<file path="src/rtl/branch_sequencer_pkg.sv">
// Shared definitions for the PC sequencer: instruction kinds, FSM states, fault bits.
package branch_sequencer_pkg;

  localparam logic [2:0] KIND_SEQ  = 3'd0;
  localparam logic [2:0] KIND_JUMP = 3'd1;
  localparam logic [2:0] KIND_CALL = 3'd2;
  localparam logic [2:0] KIND_RET  = 3'd3;
  localparam logic [2:0] KIND_HALT = 3'd4;

  localparam int FAULT_OVF = 0;
  localparam int FAULT_UNF = 1;

  typedef enum logic [1:0] {
    ST_BOOT  = 2'd0,
    ST_RUN   = 2'd1,
    ST_FLUSH = 2'd2,
    ST_HALT  = 2'd3
  } seq_state_e;

  // Kinds that may leave the sequential path when their condition passes.
  function automatic logic is_ctrl_kind(input logic [2:0] kind);
    return (kind == KIND_JUMP) || (kind == KIND_CALL) ||
           (kind == KIND_RET)  || (kind == KIND_HALT);
  endfunction

endpackage

</file>
<file path="src/rtl/branch_sequencer_return_stack.sv">
// LIFO of return addresses; ignores push when full and pop when empty.
module branch_sequencer_return_stack #(
  parameter  int DEPTH = 8,
  parameter  int W     = 8,
  localparam int LW    = $clog2(DEPTH + 1)
) (
  input  logic          clk_i,
  input  logic          rst_n_i,
  input  logic          push_i,
  input  logic          pop_i,
  input  logic [W-1:0]  data_i,
  output logic [W-1:0]  top_o,
  output logic          full_o,
  output logic          empty_o,
  output logic [LW-1:0] level_o
);

  localparam int IW = $clog2(DEPTH);

  logic [W-1:0]  mem_q [DEPTH];
  logic [LW-1:0] level_q, level_d;
  logic [IW-1:0] wr_idx, rd_idx;

  always_comb begin
    full_o  = (level_q == LW'(DEPTH));
    empty_o = (level_q == '0);
    wr_idx  = IW'(level_q);
    rd_idx  = IW'(level_q - LW'(1));
    top_o   = mem_q[rd_idx];
    level_d = level_q;
    if (push_i && !full_o)       level_d = level_q + LW'(1);
    else if (pop_i && !empty_o)  level_d = level_q - LW'(1);
  end

  // Entries are not reset; only the level matters for validity.
  always_ff @(posedge clk_i) begin
    if (push_i && !full_o) mem_q[wr_idx] <= data_i;
  end

  always_ff @(posedge clk_i or negedge rst_n_i) begin
    if (!rst_n_i) level_q <= '0;
    else          level_q <= level_d;
  end

  assign level_o = level_q;

endmodule

</file>
<file path="src/rtl/branch_sequencer.sv">
// Next-PC sequencer: sequential, conditional JUMP, CALL/RET via return stack, HALT.
// Every taken redirect squashes exactly one wrong-path instruction (FLUSH state).
module branch_sequencer
  import branch_sequencer_pkg::*;
#(
  parameter  int                ADDR_W       = 8,
  parameter  int                STACK_DEPTH  = 8,
  parameter  logic [ADDR_W-1:0] RESET_VECTOR = '0,
  localparam int                LVL_W        = $clog2(STACK_DEPTH + 1)
) (
  input  logic              clk_i,
  input  logic              rst_n_i,
  input  logic              stall_i,
  input  logic              instr_valid_i,
  input  logic [2:0]        instr_kind_i,
  input  logic [ADDR_W-1:0] instr_target_i,
  input  logic              flags_are_valid_i,
  output logic [ADDR_W-1:0] pc_o,
  output logic              pc_valid_o,
  output logic              redirect_o,
  output logic [LVL_W-1:0]  stack_level_o,
  output logic              halted_o,
  output logic [1:0]        fault_o
);

  seq_state_e        state_q;
  logic [ADDR_W-1:0] pc_q, pc_last_q;
  logic              pc_valid_q, redirect_q, halted_q;
  logic [1:0]        fault_q;

  logic              take, push_en, pop_en;
  logic [ADDR_W-1:0] ret_addr_d, pc_inc, stk_top;
  logic              stk_full, stk_empty;

  always_comb begin
    take       = (state_q == ST_RUN) && !stall_i && instr_valid_i &&
                 flags_are_valid_i && is_ctrl_kind(instr_kind_i);
    push_en    = take && (instr_kind_i == KIND_CALL) && !stk_full;
    pop_en     = take && (instr_kind_i == KIND_RET)  && !stk_empty;
    ret_addr_d = pc_last_q + ADDR_W'(1);
    pc_inc     = pc_q + ADDR_W'(1);
  end

  branch_sequencer_return_stack #(.DEPTH(STACK_DEPTH), .W(ADDR_W)) u_stack (
    .clk_i   (clk_i),
    .rst_n_i (rst_n_i),
    .push_i  (push_en),
    .pop_i   (pop_en),
    .data_i  (ret_addr_d),
    .top_o   (stk_top),
    .full_o  (stk_full),
    .empty_o (stk_empty),
    .level_o (stack_level_o)
  );

  always_ff @(posedge clk_i or negedge rst_n_i) begin
    if (!rst_n_i) begin
      state_q    <= ST_BOOT;
      pc_q       <= RESET_VECTOR;
      pc_last_q  <= RESET_VECTOR;
      pc_valid_q <= 1'b0;
      redirect_q <= 1'b0;
      halted_q   <= 1'b0;
      fault_q    <= 2'b00;
    end else begin
      case (state_q)
        ST_BOOT: begin
          state_q    <= ST_RUN;
          pc_valid_q <= 1'b1;
        end
        ST_RUN: begin
          if (!stall_i) begin
            pc_last_q  <= pc_q;
            redirect_q <= 1'b0;
            pc_q       <= pc_inc;
            if (take) begin
              case (instr_kind_i)
                KIND_JUMP: begin
                  pc_q       <= instr_target_i;
                  redirect_q <= 1'b1;
                  pc_valid_q <= 1'b0;
                  state_q    <= ST_FLUSH;
                end
                KIND_CALL: begin
                  pc_valid_q <= 1'b0;
                  if (stk_full) begin
                    pc_q               <= pc_q;
                    fault_q[FAULT_OVF] <= 1'b1;
                    halted_q           <= 1'b1;
                    state_q            <= ST_HALT;
                  end else begin
                    pc_q       <= instr_target_i;
                    redirect_q <= 1'b1;
                    state_q    <= ST_FLUSH;
                  end
                end
                KIND_RET: begin
                  pc_valid_q <= 1'b0;
                  if (stk_empty) begin
                    pc_q               <= pc_q;
                    fault_q[FAULT_UNF] <= 1'b1;
                    halted_q           <= 1'b1;
                    state_q            <= ST_HALT;
                  end else begin
                    pc_q       <= stk_top;
                    redirect_q <= 1'b1;
                    state_q    <= ST_FLUSH;
                  end
                end
                default: begin
                  // Only KIND_HALT reaches here: take excludes SEQ and 5-7.
                  pc_q       <= pc_q;
                  pc_valid_q <= 1'b0;
                  halted_q   <= 1'b1;
                  state_q    <= ST_HALT;
                end
              endcase
            end
          end
        end
        ST_FLUSH: begin
          // Wrong-path instruction is dropped; stall does not extend the flush.
          redirect_q <= 1'b0;
          pc_valid_q <= 1'b1;
          state_q    <= ST_RUN;
        end
        default: begin
          state_q <= ST_HALT;
        end
      endcase
    end
  end

  assign pc_o       = pc_q;
  assign pc_valid_o = pc_valid_q;
  assign redirect_o = redirect_q;
  assign halted_o   = halted_q;
  assign fault_o    = fault_q;

endmodule

</file>
<file path="config.mk">
export PLATFORM = asap7
export DESIGN_NAME = branch_sequencer
export DESIGN_NICKNAME = d
export VERILOG_FILES = /design/src/rtl/branch_sequencer_pkg.sv /design/src/rtl/branch_sequencer_return_stack.sv /design/src/rtl/branch_sequencer.sv
export SDC_FILE = /design/constraint.sdc
export NUM_CORES = 1
export LEC_CHECK = 0
export BUFFER_PORTS_ARGS = -buffer_cell BUFx4_ASAP7_75t_R
export CORE_MARGIN = 0.5
export CORE_UTILIZATION = 42
export CORNER = BC
export DETAILED_ROUTE_END_ITERATION = 16
export HOLD_SLACK_MARGIN = 10.0
export PLACE_DENSITY = 0.66
export SLEW_MARGIN = 20
export SYNTH_ARGS = -nofsm -noshare
export SYNTH_HDL_FRONTEND = slang
export SYNTH_SLANG_ARGS = --single-unit
</file>
<file path="constraint.sdc">
# times in ps, capacitances in fF
create_clock -name clk_i -period 230 [get_ports clk_i]
set_input_delay 46 -clock clk_i [delete_from_list [all_inputs] [get_ports clk_i]]
set_output_delay 46 -clock clk_i [all_outputs]
set_load 5 [all_outputs]
</file>
Yosys cells after proc, flatten, opt, wreduce, memory -nomap -nowiden. Memories as Yosys holds them, arrays and structs flattened. Index checks and enable logic that the tools add are counted.

Flip-flop bits (word level): 27. Output and inout bits: 17. Input bits: 16. Memories: 1. Bits in writable memories: 64. Logic and storage cells: 86.

Multiplexer cells: 26. $add $sub $neg: 4. Eq/ne operators: 14. Bitwise operators: 2. Reduce and logical (&&, ||, !) cells: 30.

Memory list: u_stack.mem_q (words 8, bits a word 8, rd ports 1, clocked after Yosys merged registers in 0, write ports 1, line branch_sequencer_return_stack.sv:20) `logic [W-1:0] mem_q [DEPTH];`.

Operator list (count): 8-bit two-way mux (3); 8-bit case mux with 3 select lines (1); 8-bit by 1-bit adder with 8-bit output (second input constant) (2); 5-bit AND reduction (3); 1-bit two-way mux (12); 1-bit logical AND (10); 1-bit case mux with 3 select lines (3); 4-bit two-way mux (2); 3-bit by 2-bit equality test with 1-bit output (second input constant) (2); 2-bit inequality test (second input constant) (3); 3-bit inequality test (second input constant) (2); 2-bit AND reduction (3); 6-bit AND reduction (1); 2-bit nonzero test (3); 4-bit by 1-bit adder with 4-bit output (second input constant) (1); 4-bit equality test (second input constant) (1); 4-bit logical NOT (1); 2-bit two-way mux (2); 4-bit by 1-bit inequality test with 1-bit output (second input constant) (1); 1-bit case mux with 2 select lines (2); 2-bit case mux with 2 select lines (1); 4-bit by 1-bit subtractor with 4-bit output (second input constant) (1); 3-bit by 1-bit equality test with 1-bit output (second input constant) (1); 3-bit equality test (second input constant) (1); 9 further kinds (14).

Logic depth before layout (Yosys ltp). Gate-level depths: netlist (run 1).

Depth after elaboration: 10. Gate-level depth with buffers: 10. Depth with buffers taken out: 6.

Modules after synthesis. Synthesis (run 1) repeated with hierarchy kept, for this count alone.

Cells, all modules: 528. Area total of the unflattened synthesis: 72.638 um2.

Modules (own cells, without submodules): branch_sequencer_return_stack (sequential area each 20.179 um2, instances 1, cells each 358, area an instance 48.785 um2); branch_sequencer (sequential area each 8.719 um2, instances 1, cells each 170, area an instance 23.853 um2).

Worst setup path before layout (run 1). No wires, ideal clock.

Path kind: input port to flip-flop. Start point: input instr_kind_i[0]. End point: memory u_stack.mem_q[4][7]. Stages: 9. Arrival: 221.1 ps. Buffers on the path: 4. Setup slack: -6.2 ps. Required time: 214.9 ps. Library setup time: 15.1 ps. Cells stage by stage: BUFx6f OR3x2 OR5x1 BUFx3 OR4x1 BUFx6f BUFx12f NAND2x1 OA21x2.

Cells in the longest elaborated chain, start to end: 10. Elaborated cells on any way between the ends: 13. Classes of those cells: eq/ne (4); mux (2); reduce/logical (7).

RTL lines: from (decl) (line branch_sequencer.sv:15) `input logic [2:0] instr_kind_i,`; 3-bit by 1-bit equality test with 1-bit output or 3-bit by 2-bit equality test with 1-bit output (tied branches) (line branch_sequencer_pkg.sv:22, branch_sequencer.sv:38); 1-bit logical OR (2 in a row) (line branch_sequencer_pkg.sv:22) `return (kind == KIND_JUMP) || (kind == KIND_CALL) ||`; 1-bit logical OR (line branch_sequencer_pkg.sv:23) `(kind == KIND_RET) || (kind == KIND_HALT);`; 1-bit logical AND (line branch_sequencer.sv:37) `flags_are_valid_i && is_ctrl_kind(instr_kind_i);`; 1-bit logical AND * (2 in a row) (line branch_sequencer.sv:38) `push_en = take && (instr_kind_i == KIND_CALL) && !stk_full;`; 1-bit logical AND * (line branch_sequencer_return_stack.sv:37) `if (push_i && !full_o) mem_q[wr_idx] <= data_i;`; 1-bit two-way mux * (line branch_sequencer_return_stack.sv:37); 1-bit two-way mux (implied by the code) * (line branch_sequencer_return_stack.sv:37); to (decl) (line branch_sequencer_return_stack.sv:20).

Every way passes the cells marked *; elsewhere a longest branch is shown, timed or not.

Final worst setup path (run 1).
Start point: register u_stack.level_q[2], in the netlist u_stack.level_o[2]. End point: memory u_stack.mem_q[4][7].

Cells in the longest elaborated chain, start to end: 6.

RTL lines: from (decl) (line branch_sequencer_return_stack.sv:21) `logic [LW-1:0] level_q, level_d;`; from (signal assigned) (line branch_sequencer_return_stack.sv:42) `else level_q <= level_d;`; 4-bit equality test (line branch_sequencer_return_stack.sv:25) `full_o = (level_q == LW'(DEPTH));`; 1-bit logical NOT (line branch_sequencer_return_stack.sv:37, branch_sequencer.sv:38); 1-bit logical AND (line branch_sequencer.sv:38); 1-bit logical AND (line branch_sequencer_return_stack.sv:37); 1-bit two-way mux (line branch_sequencer_return_stack.sv:37); 1-bit two-way mux (implied by the code) (line branch_sequencer_return_stack.sv:37).

Several ways; a longest one is shown, not always the timed one.

==> results of run 1 <==
registers in the layout, indices dropped and copies added (netlist names):
| name | flops |
|---|---|
| state_q | 2 |
| u_stack.mem_q | 64 |
| redirect_o | 1 |
| u_stack.level_o | 4 |
| fault_o | 2 |
| pc_o | 8 |
| pc_valid_o | 1 |
| pc_last_q | 8 |
| halted_o | 1 |
area by class of cell:
class | instances | share of cell area, %
flip-flops and latches | 91 | 35.54
inverters | 36 | 2.008
multi-input cells | 355 | 43.88
clock inverters | 4 | 0.4303
tie cells | 27 | 1.452
well taps | 94 | 3.371
repair buffers | 87 | 11.12
clock buffers | 11 | 2.205
cells in the mapped netlist:
cell type	instances
BUFx2	23
BUFx12f	3
AO21x1	35
AND3x1	18
OA211x2	15
OR4x1	4
AOI211x1	4
TIEHIx1	1
OAI21x1	12
XNOR2x1	1
AND5x1	1
AOI22x1	1
OR5x1	4
AO222x2	2
AOI21x1	4
AO221x1	4
BUFx6f	6
NAND3x2	1
BUFx4f	1
DFFHQNx1	64
NOR2x1	8
AO32x1	4
XNOR2x2	5
OA21x2	80
XOR2x2	5
OR3x2	1
NOR3x1	1
OR3x1	20
AND2x2	28
BUFx3	7
INVx1	36
NAND2x1	86
OA31x2	1
AND4x1	3
OR2x2	6
AO22x1	1
DFFASRHQNx1	27
worst max-delay path by stage:
stage	to	slack (ps)	cells after the start
floorplan	u_stack.mem_q[4][7]$_DFFE_PP_	-1	9
global placement	pc_o[2]$_DFFE_PN0P_	-10	7
detailed placement	pc_o[6]$_DFFE_PN0P_	-11	8
CTS	stack_level_o[1]	-2	4
global route	u_stack.mem_q[4][3]$_DFFE_PP_	-7	9
finish	u_stack.mem_q[4][7]$_DFFE_PP_	-0.7	9
layer usage:
| metal | GRT usage [%] | share of wire, % | up-vias |
|---|---|---|---|
| M4 | 1.910 | 7.6 | 25 |
| M7 | 0 | 0 | - |
| M6 | 0 | 0 | 0 |
| M5 | 2.675 | 2.0 | 0 |
| M2 | 22.15 | 43 | 2746 |
| M3 | 17.52 | 48 | 227 |
| M1 | - | - | 1910 |
stage by stage:
step	power (mW)	hold slack [ps]	std cells	TNS (ps)
floorplan	1.412	29.10	549	-8.235
global placement	1.598	38.00	676	-359.3
detailed placement	1.602	38.58	676	-386.2
CTS	2.037	14.05	695	-2.251
global route	2.112	11.84	705	-57.59
finish	2.045	14.98	705	-1.390
cells in the final DEF, fill, tap and decap left out, drive strengths merged:
cell	n
AND2	28
AND3	18
AND4	3
AND5	1
AO21	35
AO22	1
AO221	4
AO222	2
AO32	4
AOI21	4
AOI211	4
AOI22	1
BUF	98
DFFASRHQN	27
DFFHQN	64
INV	40
NAND2	86
NAND3	1
NOR2	8
NOR3	1
OA21	80
OA211	15
OA31	1
OAI21	12
OR2	6
OR3	21
OR4	4
OR5	4
TIEHI	27
XNOR2	6
XOR2	5
report_power, final:
part           leakage (nW)  switching [mW]  internal [mW]  total [mW]
sequential             11.2          0.0636          0.698       0.762
combinational          44.0           0.458          0.387       0.846
clock                  1.86           0.217          0.221       0.438
total                  57.1           0.739           1.31        2.05
cell families after synthesis:
kind of cell              share of synthesized area [%]
AOI/OAI and AO/OA                                 24.85
xor gates and xnor gates                          2.535
buffers and inverters                             8.041
DFF                                               41.18
other                                           0.06233
and+or+nand+nor                                   23.33
repair_timing:
item,in CTS,in global routing
endpoints found under the hold margin,27,0
gates cloned,0,2
endpoints found under the setup margin,26,53
gates resized for setup,6,12
setup buffers,3,9
pin swaps,0,4
hold buffers,1,0
==> metrics.txt, run 1 <==
Final setup viols=5; Final min period=230.7 ps; Top delay family on crit path=simple AND/OR/NAND/NOR gates; placed cell areas=slightly below 80 µm²; largest net degree at the start of global routing=28; fill count=~800; Worst Tran Pin Value=64.43 ps; RD Place Congestion=0.5769; warnings from Yosys=1; drt first pass iters=4; Max-Cap Viols=0; Min-Delay Path Class=input port to asynchronous set/reset pin; drt total wl=1427 µm; Synth cell types=37; failing checks=setup timing; vias in the first global route=4421; Ports=33; footprint of the multi-input gates=35.68 µm²; CP Data Arrival Time=273 ps; total CTS buffers=9; Slowest cell on crit path=OR5x2; Die ar.=193.9 µm²; Clock Latency Late Sink=between 40 and 50 ps; type of origin of the critical path=flop; first-pass GRT wire length=2226 µm; RR Startpoint=u_stack.level_o[2]$_DFFE_PN0P_; Detail Placement HPWL=between 900 and 1000 µm; Register-to-Register Path Depth=9; Buf/Inv on CP=3; Critical path origin=u_stack.level_o[2]$_DFFE_PN0P_; overall routing resource usage=9.063%; Die Height=around 14 µm; endpoint type of the worst setup path=flop; Clock Tree Buf Depth=2; register cell area after layout=28.90 µm²; slowest stage delay, CP=47 ps; Slew Viols, Final=0; CP required=272 ps; Fmax=4334 MHz; M4 WL post-DR=108 µm; Sink Count=91; worst-path fanout max=8; largest area contributor in the synthesized netlist=DFFHQNx1; antenna-violating nets left=0; Clock Skew=3.911 ps; CP cell instances=BUFx3, NAND3x2, NOR2x1, OR5x2, OR4x1, BUFx6f, BUFx6f, NAND2x1, OA21x2; Max IR drop VDD=approximately 6.3 mV; PwrDens=~25000 nW/µm²; M3 Wirelength=683 µm; Port Buffers=32; flops & latches, synth=91; Post-Syn Area=70.17 µm²; Final Hold Viols=0; FP Rows=47; Rel. slew slack=between 70% and 80%; Overflow after GRT=0; Tcrit/Tclk final=100.3%; P_leak=57.05 nW; design area=81.31 µm²; DRC violations left=0; DR vias/cell=6.962; RSZ-0062 raised after global routing=true; r2r setup slk=-0.7 ps; drt wl/cell=between 2 and 2.5 µm; Setup WS pre-CTS=-10.85 ps; DRT M2 WL=607 µm; DRT iter0 DRCs=109; Avg Cell Area, Syn=0.1342 µm²; via count=4908; status=finished, violations left; Initial Utilization=between 40% and 50%; Clock transition at path regs=20 ps; antenna diode count=0; CTS tree=built; Util after Layout=49.86%; clock root buffer=BUFx4; post-synthesis sequential area ratio=41.18%; WS Path Type=flop to flop; cells after synthesis=523; cell repeated most along the worst path=BUFx6f; fin worst setup slack=-0.7162 ps; nets@finish=approximately 620; Area Overhead vs Synth=15.87%; htree depth=3; layout cell share with drive strength beyond 1=41.24%; Area contributors post-synth=DFFHQNx1, DFFASRHQNx1, OA21x2; share of the synthesized area in the top cell type=26.59%; area of the core region=163.1 µm²; worst reg2reg endpoint=u_stack.mem_q[4][7]$_DFFE_PP_; DIE WIDTH=13.93 µm
(Power assumes the default switching activity.)
==> run 2: changes to the inputs <==
SETUP_SLACK_MARGIN = 15.0   (was unset)
==> run 2 against run 1 <==
The flow now finishes without violations; utilization up 2.3 points; setup slack better by 1.2 ps; sequential share of layout area down 1.6 points; count of clock-buffer cells in the layout unchanged; non-clock buffer count up 18; cell count up 2.7%; via count up 3.0%.
==> metrics.txt, run 2 (synthesis gave the netlist of run 1 again) <==
Clock transition at path regs=23 ps (+3 ps); first-pass GRT wire length=2265 µm (+1.8%); DIE WIDTH=13.93 µm (unchanged); drt wl/cell=2.047 µm (+1.1%); commonest non-fill, non-tap cells in the layout=OA21x2, NAND2x1, DFFHQNx1; Setup WS pre-CTS=-10.55 ps (+0.3045 ps); Register-to-Register Path Depth=8 (-1); Max IR drop VDD=6.792 mV (+8.2%); type of origin of the critical path=flop; Final setup viols=0 (-5); Slew Viols, Final=0 (unchanged); largest net degree at the start of global routing=28 (unchanged); footprint of the multi-input gates=37.32 µm² (+4.6%); layout cell share with drive strength beyond 1=47.30% (+6.1 points); DR vias/cell=6.985 (+0.33%); CP required=273 ps (about the same); P_leak=62.40 nW (+9.4%); drt total wl=1482 µm (+3.9%); Die ar.=193.9 µm² (unchanged); antenna diode count=0 (unchanged); Detail Placement HPWL=1033 µm (+3.4%); Clock Skew=3.858 ps (-0.05293 ps); Sink Count=91 (unchanged); PwrDens=24570 nW/µm² (-2.3%); max FFs per register=64 (unchanged); vias in the first global route=4535 (+2.6%); Worst Tran Pin Value=57.65 ps (-6.780 ps); Final Hold Viols=0 (unchanged); Fmax=4357 MHz (+0.52%); Clock Tree Buf Depth=2 (unchanged); DRT iter0 DRCs=132 (+21%); FP Rows=47 (unchanged); fill count=830 (+3.4%); endpoint type of the worst setup path=flop; status=finished, final reports clean; Die Height=13.93 µm (unchanged); clock root buffer=BUFx4; overall routing resource usage=9.199% (+0.14 points); nets@finish=641 (+2.9%); total CTS buffers=9 (unchanged); Final min period=229.5 ps (-1.193 ps); WS Path Type=flop to flop; Port Buffers=32 (unchanged); register cell area after layout=28.90 µm² (unchanged); worst-path fanout max=15 (+7); via count=5057 (+3.0%); commonest non-fill, non-tap cell in the layout=OA21x2; area of the core region=163.1 µm² (unchanged); Rel. slew slack=81.99% (+2.1 points); Top reg by flops=u_stack.mem_q; fin worst setup slack=0.4767 ps (+1.193 ps); Min-Delay Path Class=input port to asynchronous set/reset pin; Fin Hold WS=11.76 ps (-3.220 ps); antenna-violating nets left=0 (unchanged); Area Overhead vs Synth=21.19%; Initial Utilization=43.03% (unchanged); DRC violations left=0 (unchanged); Max-Cap Viols=0 (unchanged); htree depth=3 (unchanged); RD Place Congestion=0.5769 (unchanged); setup TNS=0 ps (+1.390 ps); Ports=33 (unchanged); CP Data Arrival Time=272 ps (about the same); Tot Pwr=2.090 mW (+2.2%); Clock Latency Late Sink=50 ps (about the same); RSZ-0062 raised after global routing=true; drt first pass iters=2 (-2); CTS tree=built; Tcrit/Tclk final=99.79% (-0.52 points); Overflow after GRT=0 (unchanged)
[run 2: changes by cell type in the layout (fill, tap and decap cells not counted), moves of 2 or more]
cell | previous run | this run
INVx3 | 3 | 1
BUFx6f | 13 | 21
NAND2x1 | 85 | 64
OR3x1 | 19 | 17
NAND2x2 | 1 | 22
OR3x2 | 2 | 4
BUFx3 | 36 | 47
BUFx2 | 3 | 6
BUFx4f | 2 | 0
[run 2: where the power goes]
part	total, mW	leakage (nW)	switching (mW)	internal, mW
combinational	0.901	49.4	0.478	0.422
clock	0.431	1.76	0.233	0.198
sequential	0.759	11.2	0.0611	0.698
[run 2: layout make-up]
type                       instances  area share [%]
clock buffer                      11           1.869
clock inverter                     5          0.8229
inverter                          36           1.972
multi-input combinational        355           43.89
sequential                        91           33.98
tap                               94           3.223
tie                               27           1.389
timing repair buffer             105           12.86
[run 2: final timing paths]
check	slack (ps)	start	to
setup reg to reg	0.5	u_stack.level_o[1]$_DFFE_PN0P_	u_stack.mem_q[4][5]$_DFFE_PP_
hold reg to reg	39	redirect_o$_DFFE_PN0P_	redirect_o$_DFFE_PN0P_
setup / recovery	0.5	u_stack.level_o[1]$_DFFE_PN0P_	u_stack.mem_q[4][5]$_DFFE_PP_
min in group clk_i	28	instr_target_i[2]	pc_o[2]$_DFFE_PN0P_
max in group asynchronous	199	rst_n_i	pc_last_q[5]$_DFFE_PN0P_
hold / removal	12	rst_n_i	state_q[1]$_DFFE_PN0P_
[run 2: timing repair]
item                                   4_1_cts  5_1_grt
pin swaps                                    4       13
setup endpoints to repair                   60       67
gates resized for setup                     12       41
cloned                                       0        6
hold buffers                                 1        0
endpoints found under the hold margin       27        0
setup buffers                                3       16
[run 2: critical path: stages, from the launching register on]
cell and delay (ps):
DFFASRHQNx1 51, BUFx3 20, NAND3x2 11, NOR2x1 10
OR5x2 43, OR4x1 31, BUFx6f 20, NAND2x1 12
OA21x2 17
[run 2: metal layers]
metal	part of all wire [%]	vias up	routed length [µm]	track usage, %
M1	-	1946	-	-
M2	41	2816	612	22.70
M3	50	277	735	17.95
M4	8.0	18	119	2.752
M5	0.94	0	14	1.391
M6	0	0	0	0
M7	0	-	0	0
[run 2: through the flow]
step                      util (%)  std cells  area [µm²]
after floorplan                  -        549       72.59
after global placement       48.15        682       78.53
after detailed placement     48.15        682       78.53
after CTS                    49.93        702       81.43
after global routing         52.15        724       85.05
final                        52.15        724       85.05
==> run 3: changes to the inputs <==
CTS_BUF_LIST = BUFx2_ASAP7_75t_R BUFx4_ASAP7_75t_R BUFx8_ASAP7_75t_R   (was unset)
==> run 3 against run 2 <==
Utilization is 0.32 points lower; worst hold slack improved by 0.12 ps; global-route usage about the same; critical path type unchanged; combinational power about the same; flip-flop and latch count unchanged; design area down 0.62%; clock power fell by 19%.
==> metrics.txt, run 3 (synthesis gave the netlist of run 1 again) <==
status=finished, final reports clean; CTS tree=built; Fmax=4350 MHz (-0.15%); layout cell share with drive strength beyond 1=47.30% (unchanged); Top reg by flops=u_stack.mem_q; area of the core region=163.1 µm² (unchanged); Sink Count=91 (unchanged); Clock transition at path regs=23 ps (about the same); CP required=273 ps (about the same); Port Buffers=32 (unchanged); Die Height=13.93 µm (unchanged); PwrDens=23760 nW/µm² (-3.3%); overall routing resource usage=9.185% (-0.015 points); RSZ-0062 raised after global routing=true; Slew Viols, Final=0 (unchanged); antenna-violating nets left=0 (unchanged); RD Place Congestion=0.5769 (unchanged); Rel. slew slack=82.50% (+0.52 points); clock root buffer=BUFx4; worst-path fanout max=15 (unchanged); drt first pass iters=2 (unchanged); Max IR drop VDD=5.765 mV (-15%); Worst Tran Pin Value=55.99 ps (-1.652 ps); drt total wl=1479 µm (-0.20%); DR vias/cell=7.025 (+0.57%); endpoint type of the worst setup path=flop; DRC violations left=0 (unchanged); nets@finish=641 (unchanged); Tcrit/Tclk final=99.94% (+0.15 points); total CTS buffers=9 (unchanged); max FFs per register=64 (unchanged); Final min period=229.9 ps (+0.3396 ps); Detail Placement HPWL=1033 µm (unchanged); Top delay family on crit path=simple AND/OR/NAND/NOR gates; Overflow after GRT=0 (unchanged); Min-Delay Path Class=input port to asynchronous set/reset pin; vias in the first global route=4537 (+0.044%); Clock Latency Late Sink=50 ps (about the same); drt wl/cell=2.043 µm (-0.20%); Slowest cell on crit path=DFFASRHQNx1; Final setup viols=0 (unchanged); htree depth=3 (unchanged); setup TNS=0 ps (unchanged); DRT iter0 DRCs=116 (-12%); commonest non-fill, non-tap cells in the layout=OA21x2, NAND2x1, DFFHQNx1; FP Rows=47 (unchanged); WS Path Type=flop to flop; Clock Skew=3.791 ps (-0.06733 ps); RR Startpoint=u_stack.level_o[1]$_DFFE_PN0P_; Critical path origin=u_stack.level_o[1]$_DFFE_PN0P_; type of origin of the critical path=flop; first-pass GRT wire length=2264 µm (about the same); design area=84.52 µm² (-0.62%); Initial Utilization=43.03% (unchanged); CP Data Arrival Time=272 ps (about the same); Clock Tree Buf Depth=2 (unchanged); DIE WIDTH=13.93 µm (unchanged); placed cell areas=78.53 µm² (unchanged); slowest stage delay, CP=51 ps (about the same); CP cell instances=BUFx3, NAND3x2, NOR2x1, OR5x2, OR4x1, BUFx6f, NAND2x1, OA21x2; Tot Pwr=2.008 mW (-3.9%); Setup WS pre-CTS=-10.55 ps (unchanged); fin worst setup slack=0.1371 ps (-0.3396 ps); Ports=33 (unchanged); commonest non-fill, non-tap cell in the layout=OA21x2; P_leak=61.82 nW (-0.94%); Max-Cap Viols=0 (unchanged); Final Hold Viols=0 (unchanged); Die ar.=193.9 µm² (unchanged); via count=5086 (+0.57%); antenna diode count=0 (unchanged); largest net degree at the start of global routing=28 (unchanged); Area Overhead vs Synth=20.44%; Buf/Inv on CP=2 (unchanged)
run 3: repair_timing:
| item | in CTS | in global routing |
|---|---|---|
| pin swaps | 4 | 13 |
| setup buffers | 3 | 16 |
| setup endpoints to repair | 60 | 67 |
| resized for setup | 12 | 41 |
| hold buffers | 1 | 0 |
| gates cloned | 0 | 6 |
| hold endpoints to repair | 27 | 0 |
run 3: where the power goes:
part | total, mW | switching (mW) | internal [mW]
clock network | 0.349 | 0.233 | 0.115
registers | 0.759 | 0.0610 | 0.698
logic | 0.901 | 0.478 | 0.422
run 3: path summary, 6_finish.rpt:
check / end / slack, ps / cells past startpoint
max: u_stack.mem_q[4][5]$_DFFE_PP_ / 0.1 / 8
min reg2reg: redirect_o$_DFFE_PN0P_ / 38 / 1
min: state_q[1]$_DFFE_PN0P_ / 12 / 2
max in group asynchronous: pc_last_q[6]$_DFFE_PN0P_ / 200 / 2
max reg2reg: u_stack.mem_q[4][5]$_DFFE_PP_ / 0.1 / 8
min in group clk_i: pc_o[2]$_DFFE_PN0P_ / 27 / 3
run 3: layout make-up:
cell class / count / area (µm²)
Fill cell: 835 / 78.57
Multi-Input combinational cell: 355 / 37.32
Sequential cell: 91 / 28.90
Timing Repair Buffer: 105 / 10.94
Tap cell: 94 / 2.741
Inverter: 36 / 1.677
Tie cell: 27 / 1.181
Clock buffer: 9 / 0.9185
Clock inverter: 7 / 0.8456
run 3: through the flow:
| stage | hold WS, ps | cells | utilization (%) |
|---|---|---|---|
| 2_1_floorplan | 29.10 | 549 | - |
| 5_1_grt | 11.02 | 724 | 51.82 |
| 3_5_place_dp | 38.26 | 682 | 48.15 |
| 3_3_place_gp | 38.03 | 682 | 48.15 |
| 6_report | 11.88 | 724 | 51.82 |
| 4_1_cts | 12.33 | 702 | 49.61 |
run 3: routing by layer:
| layer | routed length [µm] | track usage [%] |
|---|---|---|
| M7 | 0 | 0 |
| M6 | 0 | 0 |
| M5 | 14 | 1.391 |
| M4 | 127 | 2.752 |
| M3 | 726 | 17.82 |
| M2 | 610 | 22.77 |
